--- src/rtl/ped_crossing_ctrl_pkg.sv ---
// Shared types and constants for the pedestrian crossing controller.
//   ped_state_t : the six phases of the road/crosswalk cycle
//   LIGHT_*     : one-hot {R,Y,G} light encodings
//   max_of      : helper used to size the phase timer
package ped_ctrl_pkg;

   typedef enum logic [2:0] {
      ST_ROAD_GREEN  = 3'd0,
      ST_ROAD_YELLOW = 3'd1,
      ST_ALL_RED1    = 3'd2,
      ST_WALK        = 3'd3,
      ST_PED_CLEAR   = 3'd4,
      ST_ALL_RED2    = 3'd5
   } ped_state_t;

   localparam logic [2:0] LIGHT_R   = 3'b100;
   localparam logic [2:0] LIGHT_Y   = 3'b010;
   localparam logic [2:0] LIGHT_G   = 3'b001;
   localparam logic [2:0] LIGHT_OFF = 3'b000;

   function automatic int unsigned max_of(input int unsigned a, input int unsigned b);
      return (a > b) ? a : b;
   endfunction

endpackage

--- src/rtl/req_edge_cnt.sv ---
// Pedestrian request edge detector and saturating request counter.
//   clk, rst  : clock, synchronous active-high reset
//   req       : synchronised button levels
//   count_a   : registered count of accepted rising edges, saturates at 2**CNT_W-1
//   any_rise  : combinational, high when any button rose this cycle
module req_edge_cnt #(
   parameter int unsigned N_REQ = 3,
   parameter int unsigned CNT_W = 4
) (
   input  logic             clk,
   input  logic             rst,
   input  logic [N_REQ-1:0] req,
   output logic [CNT_W-1:0] count_a,
   output logic             any_rise
);

   // Wide enough to hold count plus a full popcount without overflow.
   localparam int unsigned SUM_W = CNT_W + $clog2(N_REQ + 1);
   localparam logic [SUM_W-1:0] SAT = SUM_W'({CNT_W{1'b1}});

   logic [N_REQ-1:0] req_q;
   logic [N_REQ-1:0] rise;
   logic [SUM_W-1:0] sum;
   logic [CNT_W-1:0] count_d;

   // Edge detect, popcount and saturating add.
   always_comb begin
      rise     = req & ~req_q;
      any_rise = |rise;
      sum      = SUM_W'(count_a);
      for (int i = 0; i < int'(N_REQ); i++) begin
         sum = sum + SUM_W'(rise[i]);
      end
      count_d = (sum > SAT) ? {CNT_W{1'b1}} : sum[CNT_W-1:0];
   end

   always_ff @(posedge clk) begin
      if (rst) begin
         req_q   <= '0;
         count_a <= '0;
      end else begin
         req_q   <= req;
         count_a <= count_d;
      end
   end

endmodule

--- src/rtl/ped_crossing_ctrl.sv ---
// Road / pedestrian crossing controller. Latches button requests, counts them
// and sequences road and crosswalk lights through a fixed phase cycle.
//   clk, rst        : clock, synchronous active-high reset
//   tick            : timebase enable for the phase timer
//   req             : pedestrian buttons (level, synchronised)
//   count_a         : accepted-request count, saturating
//   road_light      : one-hot {R,Y,G}, registered
//   crosswalk_light : one-hot {R,Y,G}, registered
// Build option PED_CTRL_FLASH_EN: crosswalk flashes green/off during PED_CLEAR
// instead of showing steady yellow.
module ped_crossing_ctrl
   import ped_ctrl_pkg::*;
#(
   parameter int unsigned N_REQ     = 3,
   parameter int unsigned CNT_W     = 4,
   parameter int unsigned MIN_GREEN = 4,
   parameter int unsigned YELLOW_T  = 2,
   parameter int unsigned ALLRED_T  = 1,
   parameter int unsigned WALK_T    = 5,
   parameter int unsigned CLEAR_T   = 3
) (
   input  logic             clk,
   input  logic             rst,
   input  logic             tick,
   input  logic [N_REQ-1:0] req,
   output logic [CNT_W-1:0] count_a,
   output logic [2:0]       road_light,
   output logic [2:0]       crosswalk_light
);

   localparam int unsigned MAX_DUR = max_of(max_of(max_of(MIN_GREEN, YELLOW_T),
                                                   max_of(ALLRED_T, WALK_T)), CLEAR_T);
   localparam int unsigned TMR_W   = $clog2(MAX_DUR + 1);

   ped_state_t       state_q, state_d;
   logic [TMR_W-1:0] timer_q, timer_d;
   logic             pending_q, pending_d;
   logic [2:0]       road_d, cw_d;
   logic             any_rise;
`ifdef PED_CTRL_FLASH_EN
   logic             flash_q, flash_d;
`endif

   req_edge_cnt #(
      .N_REQ (N_REQ),
      .CNT_W (CNT_W)
   ) u_req_edge_cnt (
      .clk      (clk),
      .rst      (rst),
      .req      (req),
      .count_a  (count_a),
      .any_rise (any_rise)
   );

   // State, timer, pending flag and registered lights.
   always_ff @(posedge clk) begin
      if (rst) begin
         state_q         <= ST_ROAD_GREEN;
         timer_q         <= TMR_W'(MIN_GREEN - 1);
         pending_q       <= 1'b0;
         road_light      <= LIGHT_G;
         crosswalk_light <= LIGHT_R;
`ifdef PED_CTRL_FLASH_EN
         flash_q         <= 1'b1;
`endif
      end else begin
         state_q         <= state_d;
         timer_q         <= timer_d;
         pending_q       <= pending_d;
         road_light      <= road_d;
         crosswalk_light <= cw_d;
`ifdef PED_CTRL_FLASH_EN
         flash_q         <= flash_d;
`endif
      end
   end

   // Next state, timer reload, pending flag and light decode of the next state.
   always_comb begin
      state_d   = state_q;
      timer_d   = timer_q;
      pending_d = pending_q;
      road_d    = LIGHT_R;
      cw_d      = LIGHT_R;

      if (tick && (timer_q != '0)) begin
         timer_d = timer_q - TMR_W'(1);
      end

      // Exits only happen with timer at zero, so the reload below never
      // collides with the decrement above.
      case (state_q)
         ST_ROAD_GREEN: begin
            if (tick && (timer_q == '0) && pending_q) begin
               state_d = ST_ROAD_YELLOW;
               timer_d = TMR_W'(YELLOW_T - 1);
            end
         end
         ST_ROAD_YELLOW: begin
            if (tick && (timer_q == '0)) begin
               state_d = ST_ALL_RED1;
               timer_d = TMR_W'(ALLRED_T - 1);
            end
         end
         ST_ALL_RED1: begin
            if (tick && (timer_q == '0)) begin
               state_d = ST_WALK;
               timer_d = TMR_W'(WALK_T - 1);
            end
         end
         ST_WALK: begin
            if (tick && (timer_q == '0)) begin
               state_d = ST_PED_CLEAR;
               timer_d = TMR_W'(CLEAR_T - 1);
            end
         end
         ST_PED_CLEAR: begin
            if (tick && (timer_q == '0)) begin
               state_d = ST_ALL_RED2;
               timer_d = TMR_W'(ALLRED_T - 1);
            end
         end
         ST_ALL_RED2: begin
            if (tick && (timer_q == '0)) begin
               state_d = ST_ROAD_GREEN;
               timer_d = TMR_W'(MIN_GREEN - 1);
            end
         end
         default: begin
            state_d = ST_ROAD_GREEN;
            timer_d = TMR_W'(MIN_GREEN - 1);
         end
      endcase

      // Edges during WALK are counted but not latched; entering WALK clears
      // the flag and takes priority over a same-cycle set.
      if (any_rise && (state_q != ST_WALK)) begin
         pending_d = 1'b1;
      end
      if ((state_d == ST_WALK) && (state_q != ST_WALK)) begin
         pending_d = 1'b0;
      end

`ifdef PED_CTRL_FLASH_EN
      flash_d = flash_q;
      if ((state_d == ST_PED_CLEAR) && (state_q != ST_PED_CLEAR)) begin
         flash_d = 1'b1;
      end else if ((state_q == ST_PED_CLEAR) && tick) begin
         flash_d = ~flash_q;
      end
`endif

      case (state_d)
         ST_ROAD_GREEN:  road_d = LIGHT_G;
         ST_ROAD_YELLOW: road_d = LIGHT_Y;
         ST_WALK:        cw_d   = LIGHT_G;
         ST_PED_CLEAR: begin
`ifdef PED_CTRL_FLASH_EN
            cw_d = flash_d ? LIGHT_G : LIGHT_OFF;
`else
            cw_d = LIGHT_Y;
`endif
         end
         default: begin
            road_d = LIGHT_R;
            cw_d   = LIGHT_R;
         end
      endcase
   end

endmodule

--- config.mk ---
export PLATFORM = ihp-sg13g2
export DESIGN_NAME = ped_crossing_ctrl
export DESIGN_NICKNAME = d
export VERILOG_FILES = /design/src/rtl/ped_crossing_ctrl_pkg.sv /design/src/rtl/req_edge_cnt.sv /design/src/rtl/ped_crossing_ctrl.sv
export SDC_FILE = /design/constraint.sdc
export NUM_CORES = 1
export LEC_CHECK = 0
export BUFFER_PORTS_ARGS = -buffer_cell sg13g2_buf_2
export CORE_AREA = 18 18 81 84
export CTS_BUF_LIST = sg13g2_buf_8
export DETAILED_ROUTE_END_ITERATION = 10
export DIE_AREA = 0 0 99 102
export PLACE_DENSITY = 0.71
export SYNTH_ARGS = -nofsm -noshare
export SYNTH_HDL_FRONTEND = slang
export SYNTH_SLANG_ARGS = --single-unit
export TNS_END_PERCENT = 50
--- constraint.sdc ---
create_clock -name clk -period 1.1 [get_ports clk]
set_input_delay 0.11 -clock clk [delete_from_list [all_inputs] [get_ports clk]]
set_output_delay 0.11 -clock clk [all_outputs]
set_load 0.02 [all_outputs]
==> metrics.cfg <==
[status]
outcome = finished clean

[logic_synthesis]
synth_xor_area_share_pct = 3.03
synth.area.top_cells = dfrbpq_1, a21oi_1, nor2_1, nor2b_1, o21ai_1
avgSynthCellArea_um2 = 15.8
synth_area_leader_cell = dfrbpq_1
syn-cell-area_um2 = 1920
netlist-cell-type-count = 25
yosysTopAreaCellShare_pct = 51.1
synth_simple_gate_area_share_pct = 26.4
synth_mux_area_share_pct = 1.89
synth_compound_area_share_pct = 13.3
synthCells = 121
ys_ff_latch = 20
synth_comb_area_leader = simple AND/OR/NAND/NOR gates
seq_area_frac_synth_pct = 51.1
yosys_warnings = 1

[clock_network]
clk_latency_ns = 0.14
path_clk_slew_ns = 0.03
cts.sinks = 20
cts-root-buf = buf_8
clockBufferDepth = 2
cts_buffers = 5
cts_tree = done
cts_hold_buf = 0
cts_max_level = 2

[timing]
period_needed_ns = 1.00
hold_viol_final = 0
setup_viol = 0
slew_headroom_pct = 92.6
skew_ns = 0.00285
drv_fanout = 0
clock.fmax_mhz = 997
worstMarginPinSlew_ns = 0.185
grt_setup_unrepaired = yes
post-route-period-util_pct = 91.2
slew_violations = 0
holdWs_ns = 0.137

[global_routing]
grt_max_degree = 8
track_usage_pct = 4.69
grt_pass1_wl_mm = 5.19
antenna_found_initial = 0
grt_overflow_total = 0
grt_pass1_vias = 935

[floorplanning]
chipHeight_um = 102
dieArea_um2 = 10100
die_w_um = 99
io_pins = 16
initial_core_util_pct = 47.8
core_area_um2 = 4010
rows = 17
taps = 0

[drt]
post_drt_wl_per_cell_um = 18.0
wirelength_mm = 3.07
route.vias.total = 897
drt_pass1_iterations = 4
via_per_inst = 5.28
remaining_drc_errors = 0
detail-route-antenna-nets = 0
first_iter_violations = 52

[cells_and_area]
layout_common_cells = dfrbpq_1, tiehi, buf_2, buf_1, a21oi_1
num-fill-cells = 225
antenna_cells = 0
syn_to_final_growth_pct = 24.8
multiInputGateArea_um2 = 867
seqCellArea_um2 = 980
fin_nets = 178
drive_gt1_share_pct = 14.1

[hold_path]
min_from = req[2]
holdPathEnd = u_req_edge_cnt.req_q[2]$_SDFF_PP0_
hold_path_class = input pin to flop
hold_depth = 2

[setup_path]
reg2reg_from = u_req_edge_cnt.req_q[0]$_SDFF_PP0_
arrival_ns = 1.00
crit_type = flop to flop
reg2reg_depth = 5
crit_required_ns = 1.10
crit_path_end_kind = flop
reg2reg_slack_ns = 0.1
start_kind = flop
cp_slowest_cell = dfrbpq_1
cpPeakStageDelay_ns = 0.19
r2r_end = u_req_edge_cnt.count_a[1]$_SDFF_PP0_
critPathMaxFanout = 4
path_cells = nor2b_2 > xnor2_1 > o21ai_1 > mux2_1 > a221oi_1

[place]
numPortBuffers = 15
hpwlAfterDp_mm = 2.41
gp_congestion = 0.464

[job]
drv_cap = 0

[power_and_ir_drop]
peakVddDrop_uv = 8130
powerDensity_nw_per_um2 = 742
p_leak_nw = 111
power_w = 0.00177

## power by group
group	switching, W	internal, W	total (W)
clock	0.000176	0.000334	0.000510
combinational	0.000119	0.000107	0.000226
sequential	0.0000222	0.00102	0.00104
total	0.000317	0.00146	0.00177
## registers in the layout, summed over array words and instances, names as in the netlist
| name | flops |
|---|---|
| u_req_edge_cnt.count_a | 4 |
| u_req_edge_cnt.req_q | 3 |
| crosswalk_light | 3 |
| state_q | 3 |
| road_light | 3 |
| pending_q | 1 |
| timer_q | 3 |
## logic make-up after synthesis
family          after synthesis
compound gates               26
flops                        20
xor+xnor                      4
buf+inv                      11
other cells                   1
simple gates                 57
mux                           2
## synth_stat cells
master and count:
dfrbpq_1 20, a22oi_1 3, nor2b_2 1, a21o_1 1
nor3_1 5, nor4_1 2, nand3b_1 1, xnor2_1 4
nor2_1 10, mux2_1 2, inv_1 6, nand2b_1 6
a221oi_1 2, nand2_1 8, or2_1 6, a21oi_1 12
buf_1 4, o21ai_1 8, nand4_1 3, nand3_1 1
nor2b_1 8, inv_4 1, and2_1 5, or4_1 1
tiehi 1
## cell type report
type                            instances  share of cell area, %
Tie cell                               20                   6.07
Inverter                                7                   1.82
Clock buffer                            5                   4.93
Timing Repair Buffer                   29                   9.94
Multi-Input combinational cell         89                   36.3
Sequential cell                        20                   41.0
## per-stage QoR
stage          instance area, µm²  util, %  setup TNS [ns]  std cells  worst slack (ns)
2_1_floorplan                2050        -               0        140            0.0475
5_1_grt                      2390     59.6         -0.0522        170           -0.0269
4_1_cts                      2370     59.0               0        168            0.0668
3_5_place_dp                 2250     56.1               0        163            0.0490
3_3_place_gp                 2250     56.1               0        163            0.0579
6_report                     2390     59.6               0        170            0.0969
## routing by layer
metal | global-route usage [%] | part of all wire, % | up-vias | wire length (µm)
Metal1 | - | - | 506 | -
Metal2 | 11.9 | 56 | 377 | 1710
Metal3 | 7.32 | 42 | 14 | 1290
Metal4 | 0 | 2.2 | 0 | 69
Metal5 | 0 | 0 | - | 0
## worst max-delay path, delay by kind of cell (launching register included)
| kind | cells | cell delay [ns] |
|---|---|---|
| XOR/XNOR | 1 | 0.15 |
| flip-flops | 1 | 0.19 |
| multiplexers | 1 | 0.19 |
| AND/OR/NAND/NOR | 1 | 0.04 |
| AO/OA/AOI/OAI | 2 | 0.29 |
## how the worst max path moves through the flow
stage,from,to
CTS,u_req_edge_cnt.count_a[0]$_SDFF_PP0_,u_req_edge_cnt.count_a[2]$_SDFF_PP0_
floorplan,u_req_edge_cnt.count_a[0]$_SDFF_PP0_,u_req_edge_cnt.count_a[1]$_SDFF_PP0_
finish,u_req_edge_cnt.req_q[0]$_SDFF_PP0_,u_req_edge_cnt.count_a[1]$_SDFF_PP0_
global route,u_req_edge_cnt.req_q[0]$_SDFF_PP0_,u_req_edge_cnt.count_a[1]$_SDFF_PP0_
detailed placement,req[0],u_req_edge_cnt.count_a[1]$_SDFF_PP0_
global placement,req[0],u_req_edge_cnt.count_a[1]$_SDFF_PP0_
## timing repair
action	in CTS	in global routing
setup endpoints to repair	0	6
gates resized for setup	0	2
setup buffers	0	2
Power figures use the tool's default switching activity.
